===== src/rtl/skip_mem_ctrl.sv =====
// Port sequencer for the skip-connection bank: a circular buffer over one frame, shared by a producer and a consumer.
// Optional macro SKIP_RD_PRIO_EN: reads always win contention (default build: round-robin).
module skip_mem_ctrl #(
    parameter int N_adder_tree = 16,
    parameter int addr_width   = 10
) (
    input  logic                        clk,
    input  logic                        rst_n,
    input  logic                        start,
    input  logic [addr_width:0]         frame_len,
    input  logic                        wr_valid,
    input  logic [N_adder_tree*16-1:0]  wr_data,
    output logic                        wr_gnt,
    input  logic                        rd_req,
    output logic                        rd_gnt,
    output logic                        rd_valid,
    output logic [N_adder_tree*16-1:0]  rd_data,
    output logic [addr_width-1:0]       mem_addr,
    output logic                        mem_wr,
    output logic [N_adder_tree*16-1:0]  mem_din,
    input  logic [N_adder_tree*16-1:0]  mem_dout,
    output logic                        busy,
    output logic                        done
);

    typedef enum logic [1:0] {
        IDLE = 2'd0,
        RUN  = 2'd1,
        FIN  = 2'd2
    } state_t;

    localparam logic [addr_width:0] depth_c = {1'b1, {addr_width{1'b0}}};

    state_t                  state, next_state;
    logic [addr_width:0]     frame_len_q;
    logic [addr_width-1:0]   wr_ptr, rd_ptr;
    logic [addr_width:0]     wr_cnt, rd_cnt, occ;
    logic                    rd_pend;
    logic                    w_el, r_el;

`ifndef SKIP_RD_PRIO_EN
    typedef enum logic {
        GNT_READ  = 1'b0,
        GNT_WRITE = 1'b1
    } gnt_t;

    gnt_t last_gnt;
`endif

    // A read is in flight from its grant until its rd_valid cycle has passed.
    wire read_in_flight = rd_pend | rd_valid;

    // NOTE: every signal written here gets a default first, so no path leaves it unassigned and no latch is inferred.
    always_comb begin
        next_state = state;
        w_el       = 1'b0;
        r_el       = 1'b0;
        wr_gnt     = 1'b0;
        rd_gnt     = 1'b0;
        case (state)
            IDLE: begin
                if (start) next_state = RUN;
            end
            RUN: begin
                w_el = wr_valid && (wr_cnt < frame_len_q) && (occ < depth_c);
                r_el = rd_req && (rd_cnt < wr_cnt);
                if (w_el && r_el) begin
`ifdef SKIP_RD_PRIO_EN
                    rd_gnt = 1'b1;
`else
                    if (last_gnt == GNT_READ) wr_gnt = 1'b1;
                    else                      rd_gnt = 1'b1;
`endif
                end else begin
                    wr_gnt = w_el;
                    rd_gnt = r_el;
                end
                if ((rd_cnt == frame_len_q) && !read_in_flight) next_state = FIN;
            end
            FIN:     next_state = IDLE;
            default: next_state = IDLE;
        endcase
    end

    // NOTE: sequential state uses non-blocking assignments so every register samples pre-edge values.
    always_ff @(posedge clk or negedge rst_n) begin
        if (!rst_n) state <= IDLE;
        else        state <= next_state;
    end

    always_ff @(posedge clk or negedge rst_n) begin
        if (!rst_n) begin
            frame_len_q <= '0;
            wr_ptr      <= '0;
            rd_ptr      <= '0;
            wr_cnt      <= '0;
            rd_cnt      <= '0;
            occ         <= '0;
            rd_pend     <= 1'b0;
            rd_valid    <= 1'b0;
            mem_addr    <= '0;
            mem_wr      <= 1'b0;
            mem_din     <= '0;
        end else begin
            rd_pend  <= rd_gnt;
            rd_valid <= rd_pend;
            mem_wr   <= 1'b0;

            if ((state == IDLE) && start) begin
                frame_len_q <= frame_len;
                wr_ptr      <= '0;
                rd_ptr      <= '0;
                wr_cnt      <= '0;
                rd_cnt      <= '0;
                occ         <= '0;
            end

            if (wr_gnt) begin
                mem_addr <= wr_ptr;
                mem_wr   <= 1'b1;
                mem_din  <= wr_data;
                wr_ptr   <= wr_ptr + 1'b1;
                wr_cnt   <= wr_cnt + 1'b1;
            end

            // Pointers wrap naturally at DEPTH; rd_cnt < wr_cnt keeps reads behind writes across the wrap.
            if (rd_gnt) begin
                mem_addr <= rd_ptr;
                rd_ptr   <= rd_ptr + 1'b1;
                rd_cnt   <= rd_cnt + 1'b1;
            end

            if (wr_gnt && !rd_gnt)      occ <= occ + 1'b1;
            else if (rd_gnt && !wr_gnt) occ <= occ - 1'b1;
        end
    end

`ifndef SKIP_RD_PRIO_EN
    always_ff @(posedge clk or negedge rst_n) begin
        if (!rst_n)      last_gnt <= GNT_READ;
        else if (wr_gnt) last_gnt <= GNT_WRITE;
        else if (rd_gnt) last_gnt <= GNT_READ;
    end
`endif

    assign rd_data = mem_dout;
    assign busy    = (state != IDLE);
    assign done    = (state == FIN);

endmodule


===== config.mk =====
export PLATFORM = ihp-sg13g2
export DESIGN_NAME = skip_mem_ctrl
export DESIGN_NICKNAME = d
export VERILOG_FILES = /design/src/rtl/skip_mem_ctrl.sv
export SDC_FILE = /design/constraint.sdc
export NUM_CORES = 1
export LEC_CHECK = 0
export BUFFER_PORTS_ARGS = -buffer_cell sg13g2_buf_1
export CORE_ASPECT_RATIO = 0.8
export CORE_UTILIZATION = 25
export CTS_BUF_LIST = sg13g2_buf_4 sg13g2_buf_8
export DETAILED_ROUTE_END_ITERATION = 6
export PLACE_DENSITY = 0.52
export SLEW_MARGIN = 10
export SYNTH_ARGS = -nofsm -noshare
export SYNTH_HDL_FRONTEND = slang
export SYNTH_SLANG_ARGS = --single-unit

===== constraint.sdc =====
create_clock -name clk -period 3 [get_ports clk]
set_input_delay 0.3 -clock clk [delete_from_list [all_inputs] [get_ports clk]]
set_output_delay 0.3 -clock clk [all_outputs]
set_load 0.1 [all_outputs]

### Yosys cells after proc, flatten, opt, wreduce, memory -nomap -nowiden

Cells that the tools add are included.
W data, S select, Z words.

* register bits: 336
* bits of input ports: 528

* $add $sub $neg: 6
* order comparisons: 3
* eq/ne operators: 5
* multiplexer cells: 22
* bitwise operators: 1
* reduce and logical (&&, ||, !) cells: 18

Operator list (number)
* $mux W11: 5
* $mux W10: 5
* $add A11 B1 Y11 const B: 3
* $lt A11 B11 Y1: 2
* $add A10 B1 Y10 const B: 2
* $eq A11 B11 Y1: 1
* $lt A11 B11 Y1 const B: 1
* $sub A11 B1 Y11 const B: 1
* $mux W1: 9
* $logic_and A1 B1 Y1: 8
* $reduce_bool A2 Y1: 4
* $mux W2: 2
* $ne A2 B2 Y1 const B: 2
* $pmux W2 S2: 1
* $logic_not A1 Y1: 3
* $reduce_bool A3 Y1: 1
* $eq A2 B1 Y1 const B: 1
* $eq A2 B2 Y1 const B: 1
* $logic_not A2 Y1: 1
* $reduce_and A2 Y1: 1
* $or A1 B1 Y1: 1

### Logic depth before layout (Yosys ltp)

Gate-level depths: netlist of the first run.

* depth in word-level cells: 10
* depth in mapped cells: 15

### Least setup slack after synthesis of the first run

OpenSTA, ideal clock, no wires.

* kind: register to register
* start point: register rd_cnt[5]
* end point: register rd_cnt[6]
* data arrival time: 1.528 ns
* path slack: 1.344 ns
* cell stages (with the launch flop): 15
* clock period less this slack: 1.656 ns
* path through: dfrbpq_1 > buf_8 > nand2b_2 > and3_1 > a221oi_1 > nand4_1 > nand3_1 > and2_1 > nand2b_1 > buf_4 > inv_4 > buf_8 > buf_2 > nand2_1 > o21ai_1

* longest elaborated chain between the ends: 6
* elaborated cells on any way between the ends: 8

RTL lines
* start, declared: RTL line 37 `logic [addr_width:0] wr_cnt, rd_cnt, occ;`
* start signal, assigned: RTL line 130 `rd_cnt <= rd_cnt + 1'b1;`
* $lt A11 B11 Y1 (*): RTL line 66 `r_el = rd_req && (rd_cnt < wr_cnt);`
* $logic_and A1 B1 Y1 (*): RTL line 66
* $logic_and A1 B1 Y1: RTL line 67 `if (w_el && r_el) begin`
* $mux W1 (*): RTL line 67
* $mux W1 (*): RTL line 60 `case (state)`
* via rd_gnt: RTL line 15 `output logic rd_gnt,`
* $mux W11 or $reduce_bool A2 Y1 (tied branches)

The timed path passes the listed nets; every way through them passes the cells marked *.
A chain may end at the register's enable or synchronous reset.

### Final worst setup path of the first run

* start point: register wr_cnt[5]
* end point: output rd_gnt

* longest elaborated chain between the ends: 6
* elaborated cells on any way between the ends: 8

RTL lines
* start, declared: RTL line 37
* start signal, assigned: RTL line 123 `wr_cnt <= wr_cnt + 1'b1;`
* $lt A11 B11 Y1: RTL line 65 `w_el = wr_valid && (wr_cnt < frame_len_q) && (occ < depth_c);`
* $logic_and A1 B1 Y1 (2 in a row): RTL line 65
* $logic_and A1 B1 Y1: RTL line 67
* $mux W1 (*): RTL line 67
* $mux W1 (*): RTL line 60
* end, declared: RTL line 15

Every way passes the cells marked *; elsewhere a longest branch is shown, timed or not.

==> flow_summary_export.csv, run 1 <==
group,metric,value,unit
timing,maxClockFrequency,388,MHz
worst_setup_path,data_required_time_of_the_critical_path,2700,ps
yosys,post-synth-top-area-fraction,0.583,
clock_tree,post-cts-setup-buffer-count,0,
place,gp_congestion,0.542,
floorplanning,nWellTaps,0,
finish,layout.cell_area.non_filler,0.0313,mm²
yosys,synth_common_cells,"dfrbpq_1 (336), mux2_1 (271), buf_1 (270), o21ai_1 (83), nand2_1 (42)",
finish,final_net_count,2260,
floorplanning,std_cell_rows,79,
clock_tree,cts_resized,0,
global_route,grtUsagemetal4,0.00631,
global_route,globalRouteOverflowTotal,0,
finish,final_layout_size_suffix_gt1_frac,0.0420,
route,drt_first_pass_iters,4,
global_route,groute.layer.metal3.usage,0.0957,
worst_setup_path,critical_path_arrival,2280,ps
yosys,synthesis.area,0.0283,mm²
power_and_ir_drop,power.static_leakage,5200,nW
worst_setup_path,end_kind,"output port",
place,dp.final_hpwl,61.2,mm
floorplanning,die-width,411,µm
floorplanning,die_h,336,µm
yosys,post_synth_and_or_nand_nor_area_fraction,0.0614,
clock_tree,cts_buffers,52,
yosys,synth_xor_area_frac,0.00976,
timing,min_period_over_period,0.860,
clock_tree,path_clk_slew,30,ps
worst_setup_path,path_class,"flip-flop to output port",
route,routed_wire_length_per_instance,42.8,µm
timing,slew_viol_final,0,
timing,number_of_max_fanout_violations_in_the_final_report,0,
timing,final.setup.tns,0,ps
yosys,ys_seq_elements,336,
finish,ff_latch_area,0.0165,mm²
yosys,synthMostInstantiatedCell,"dfrbpq_1",
yosys,syn-num-nets,1859,
yosys,synth.distinct_cells,33,
floorplanning,floorplan.initialDensity,0.252,
yosys,synth-seq-area-share,0.583,
timing,period_needed,2580,ps
place,placed_cell_area,0.0299,mm²
timing,skew,16.2,ps
global_route,grt_antenna_before_repair,1,
power_and_ir_drop,max-vdd-ir-drop,3000,µV
timing,final_hold_violations,0,
clock_tree,cts_hold_repair.buffers,0,
hold_path,worst_hold_path_type,"primary input to flip-flop",
finish,num_antenna_cells,0,
timing,maxSlewHeadroom,0.797,
clock_tree,cts_tree,"built",
yosys,synth.mux.area_fraction,0.174,
route,routed_via_density,6.26,
route,detailroute.via_count,10894,
yosys,synth_warnings,1,
floorplanning,fp.coreArea,0.112,mm²
yosys,synth.top_cells.by_area,"dfrbpq_1 (58%), mux2_1 (17%), buf_1 (6.9%), buf_8 (3.2%), o21ai_1 (2.7%)",
yosys,synthFlopType,"dfrbpq_1",
clock_tree,clock_sink_count,336,
yosys,main_combinational_cell_family_by_area_after_synthesis,"multiplexers",
global_route,top_usage_layer,"Metal2",
global_route,grt_use_metal2,0.175,
global_route,grt_usage,0.0670,
finish,multi_input_area,0.00831,mm²
route,detailedRoute.firstIterationViolations,531,
finish,area_delta_synth_final,10.8,%
floorplanning,ioPinCount,1056,
clock_tree,clock_tree.root_cell,"buf_8",
yosys,syn_area_per_cell,21.2,µm²
clock_tree,skew_pair_late_insertion_delay,330,ps
place,place.port_buffers,543,
timing,setup_violations,0,
floorplanning,area_enclosed_by_the_die_boundary,0.138,mm²
status,run_status,"finished, final reports clean",
route,drc,0,
yosys,netlist.top_cell.by_area,"dfrbpq_1",
clock_tree,cts-root-to-sink-buffers,3,
finish,n_fill_cell,7412,
yosys,compound_gate_portion_of_the_synthesized_area,0.0490,
worst_setup_path,worst_setup_path_start_kind,"flip-flop",
power_and_ir_drop,power_per_cell_area,313,mW/mm²
timing,rsz0062_at_grt,"no",
worst_setup_path,critPathMaxFanout,8,
route,drt-total-wl,74.5,mm
global_route,grt_pass1_vias,11808,
yosys,syn_inst,1331,
global_route,grt_pass1_wl,103,mm
route,drt.antenna.violating_nets,0,
clock_tree,htree_num_levels,3,
run,max_cap_viol,0,
finish,post-route-util,0.279,
timing,timing_worst_slew_pin_value,509,ps
global_route,pin_count_of_the_biggest_net_entering_global_routing,9,
==> flip-flops by register name, summed over array words and instances, names as in the netlist <==
register / count
mem_din: 256
frame_len_q: 11
occ: 11
rd_cnt: 11
wr_cnt: 11
mem_addr: 10
rd_ptr: 10
wr_ptr: 10
state: 2
last_gnt: 1
mem_wr: 1
rd_pend: 1
rd_valid: 1
==> kinds of logic (layout without fill, tap and decap cells) <==
family / count (synthesis) / count (layout)
buf+inv: 366 / 774
flops: 336 / 336
compound gates: 140 / 140
xor+xnor: 19 / 19
simple gates: 199 / 199
mux: 271 / 271
==> where the power goes <==
part / internal [W] / switching, W / total, W
Sequential: 0.00627 / 0.000104 / 0.00637
Combinational: 0.000279 / 0.000530 / 0.000808
Clock: 0.00140 / 0.00121 / 0.00262
Total: 0.00795 / 0.00185 / 0.00980
==> per-stage QoR <==
stage	std cells	setup slack [ps]	power (W)	hold WS, ps
finish	1739	420	0.00980	140
floorplan	1331	1340	0.00767	194
global placement	1678	687	0.00723	204
global route	1739	178	0.0101	75.6
CTS	1739	341	0.00987	85.6
detailed placement	1678	617	0.00725	206
==> critical path, cell delays in order, from the launching register on <==
cell      delay [ps]
dfrbpq_1         190
buf_1            160
nand2b_1         120
nand2_1           60
a221oi_1         200
nand4_1          140
nand3_1           90
and2_1           100
nand2b_1         230
inv_4             90
buf_1            180
buf_1            390
==> per-layer routing <==
layer | routed length [µm] | vias to the layer above
Metal2 | 43500 | 5255
Metal1 | - | 5346
Metal5 | 61 | -
Metal4 | 2390 | 12
Metal3 | 28500 | 281
==> path summary, 6_finish.rpt <==
kind                                            start                    endpoint  slack (ps)  depth (start not counted)
worst max-delay path            wr_cnt[5]$_DFFE_PN0P_                      rd_gnt         420                         11
worst min-delay path                     frame_len[2]  frame_len_q[2]$_DFFE_PN0P_         140                          3
worst max register to register  rd_cnt[5]$_DFFE_PN0P_     mem_din[80]$_DFFE_PN0P_         670                         13
worst min register to register      rd_pend$_DFF_PN0_          rd_valid$_DFF_PN0_         210                          0
max in group asynchronous                       rst_n     mem_din[93]$_DFFE_PN0P_        1630                          5
min in group asynchronous                       rst_n    mem_din[255]$_DFFE_PN0P_         490                          1
==> cells in the final DEF, fill, tap and decap left out, drive strengths merged <==
cell type  synthesis  routed
nand3             30      30
a221oi            13      13
buf              335     739
nor3               9       9
o21ai             83      83
xnor2             16      16
dfrbpq           336     336
nand2             42      42
nand2b            28      28
nor2              41      41
nand4             12      12
mux2             271     271
or4                1       1
inv               31      35
and3               4       4
nand3b             2       2
and2              18      18
and4               1       1
a21oi             25      25
a21o               5       5
xor2               3       3
a22oi             14      14
or3                1       1
nor2b             10      10
==> cell type report <==
type,count,share of cell area
sequential,336,0.526
timing repair buffer,682,0.159
clock inverter,4,0.000927
inverter,31,0.00597
clock buffer,57,0.0429
multi-input combinational,629,0.265
(Power assumes the default switching activity.)
==> run 2: changes to the inputs <==
==> constraint.sdc (replaced) <==
create_clock -name clk -period 3 [get_ports clk]
set_input_delay 0.15 -clock clk [delete_from_list [all_inputs] [get_ports clk]]
set_output_delay 0.15 -clock clk [all_outputs]
set_load 0.1 [all_outputs]
==> run 2 against run 1 <==
Net effect: total power is 2.2% higher; sequential cell count stayed put; largest power group unchanged; first-iteration DRC count is 18% higher; worst setup slack better by 97 ps; global-route usage is 0.31 points higher; highest routed layer unchanged; largest cell class unchanged; sequential share of layout area is 6.3 points lower; routed wire length is 4.9% higher; via count is 11% higher.
==> flow_summary_export.csv, run 2 (same netlist as run 1, synthesis figures left out) <==
group,metric,value,unit
status,run_status,"finished, final reports clean",
finish,num_antenna_cells,0,
timing,setup_violations,0,
timing,maxSlewHeadroom,0.797,
worst_setup_path,worstSetupStartpoint,"rd_cnt[5]$_DFFE_PN0P_",
floorplanning,ioPinCount,1056,
finish,area_delta_synth_final,26.0,%
clock_tree,htree_num_levels,3,
worst_setup_path,worstSetupPathDepth,11,
worst_setup_path,critical_path.top_delay_family,"simple AND/OR/NAND/NOR gates",
timing,min_period_over_period,0.828,
floorplanning,die_h,336,µm
route,drt-total-wl,78.1,mm
route,routed_wire_length_per_instance,39.1,µm
hold_path,worst_hold_startpoint,"wr_data[198]",
timing,number_of_max_fanout_violations_in_the_final_report,0,
global_route,globalRouteOverflowTotal,0,
global_route,grt_pass1_vias,12826,
worst_setup_path,end_kind,"output port",
route,drt.antenna.violating_nets,0,
worst_setup_path,critical_path_arrival,2330,ps
worst_setup_path,cp_cell_sequence,"nand2b_2 > nand3_1 > or4_1 > nand4_1 > nand3_1 > nand2_1 > nand3_1 > inv_8 > buf_4 > buf_1 > buf_2",
route,drt_first_pass_iters,5,
timing,maxClockFrequency,403,MHz
clock_tree,skew_pair_late_insertion_delay,330,ps
place,placed_cell_area,0.0299,mm²
route,drc,0,
floorplanning,nWellTaps,0,
timing,final_hold_violations,0,
worst_setup_path,regToRegSetupSlack,640,ps
hold_path,worst_hold_path_type,"primary input to flip-flop",
worst_setup_path,worst_path_max_delay_cell,"nand3_1",
place,dp.final_hpwl,61.4,mm
power_and_ir_drop,power_per_cell_area,282,mW/mm²
clock_tree,cts-root-to-sink-buffers,3,
floorplanning,floorplan.initialDensity,0.252,
worst_setup_path,worst_setup_path_start_kind,"flip-flop",
place,gp_congestion,0.544,
floorplanning,die-width,411,µm
power_and_ir_drop,power,0.0100,W
finish,layout.cell_area.non_filler,0.0356,mm²
timing,setup_slack,517,ps
worst_setup_path,data_required_time_of_the_critical_path,2850,ps
hold_path,holdPathStages,2,
route,detailroute.via_count,12045,
worst_setup_path,critical_path.n_buffers_inverters,4,
worst_setup_path,path_class,"flip-flop to output port",
finish,commonest_non_fill_non_tap_cells_in_the_layout,"buf_1 (667), dfrbpq_1 (336), mux2_1 (271)",
floorplanning,fp.coreArea,0.112,mm²
timing,skew,16.4,ps
place,placement.setup.worst_slack,628,ps
route,detailedRoute.firstIterationViolations,629,
timing,slew_viol_final,0,
clock_tree,clock_tree.root_cell,"buf_8",
floorplanning,area_enclosed_by_the_die_boundary,0.138,mm²
clock_tree,cts_buffers,52,
power_and_ir_drop,power.static_leakage,5020,nW
power_and_ir_drop,max-vdd-ir-drop,4380,µV
finish,final_layout_size_suffix_gt1_frac,0.0375,
finish,layout_commonest_cell,"buf_1",
worst_setup_path,regToRegStartpoint,"rd_cnt[5]$_DFFE_PN0P_",
timing,timing_worst_slew_pin_value,509,ps
finish,largest_register_ff_count,256,
finish,post-route-util,0.317,
timing,rsz0062_at_grt,"no",
finish,largest-register,"mem_din",
global_route,pin_count_of_the_biggest_net_entering_global_routing,9,
clock_tree,cts_tree,"built",
worst_setup_path,crit_path_frequent_cell,"nand3_1",
timing,period_needed,2480,ps
clock_tree,cts_resized,0,
worst_setup_path,slowest_delay,330,ps
floorplanning,std_cell_rows,79,
timing,final.setup.tns,0,ps
worst_setup_path,critPathMaxFanout,8,
global_route,grt_antenna_before_repair,0,
run,max_cap_viol,0,
clock_tree,path_clk_slew,30,ps
global_route,grt_pass1_wl,109,mm
route,routed_via_density,6.03,
finish,final_net_count,2519,
global_route,grt_usage,0.0702,
place,place.port_buffers,543,
clock_tree,clock_sink_count,336,
worst_setup_path,reg2regPathDepth,12,
## run 2: cell count changes in the layout (fill, tap and decap cells not counted), sizes merged
cell,change
dlygate4sd3,+264
buf,-5
## run 2: cell type report
class	count	area (µm²)
inverters	31	187
fillers	7164	76500
flip-flops and latches	336	16500
multi-input cells	629	8310
clock buffers	57	1340
repair buffers	941	9250
clock inverters	4	29.0
## run 2: worst paths after layout
check | end
worst min-delay path | mem_din[198]$_DFFE_PN0P_
max in group asynchronous | mem_din[200]$_DFFE_PN0P_
worst max-delay path | wr_gnt
min in group asynchronous | mem_din[124]$_DFFE_PN0P_
worst min register to register | rd_valid$_DFF_PN0_
worst max register to register | mem_din[216]$_DFFE_PN0P_
## run 2: timing repair
item                      in CTS  in global routing
setup buffers                  0                  0
hold endpoints to repair     254                 10
hold buffers                 254                 10
## run 2: per-layer routing
metal | track usage | wire [µm]
Metal3 | 0.0990 | 29400
Metal4 | 0.00843 | 2950
Metal2 | 0.183 | 45700
Metal5 | 0 | 10
## run 2: stage by stage
step / hold slack (ps) / instances
global route: 5.23 / 1998
CTS: 2.95 / 1988
detailed placement: 198 / 1673
global placement: 203 / 1673
floorplan: 194 / 1331
finish: 56.0 / 1998
## run 2: power by group
part | internal [W] | total (W) | switching [W]
sequential | 0.00627 | 0.00638 | 0.000109
clock | 0.00140 | 0.00262 | 0.00121
combinational | 0.000462 | 0.00103 | 0.000564
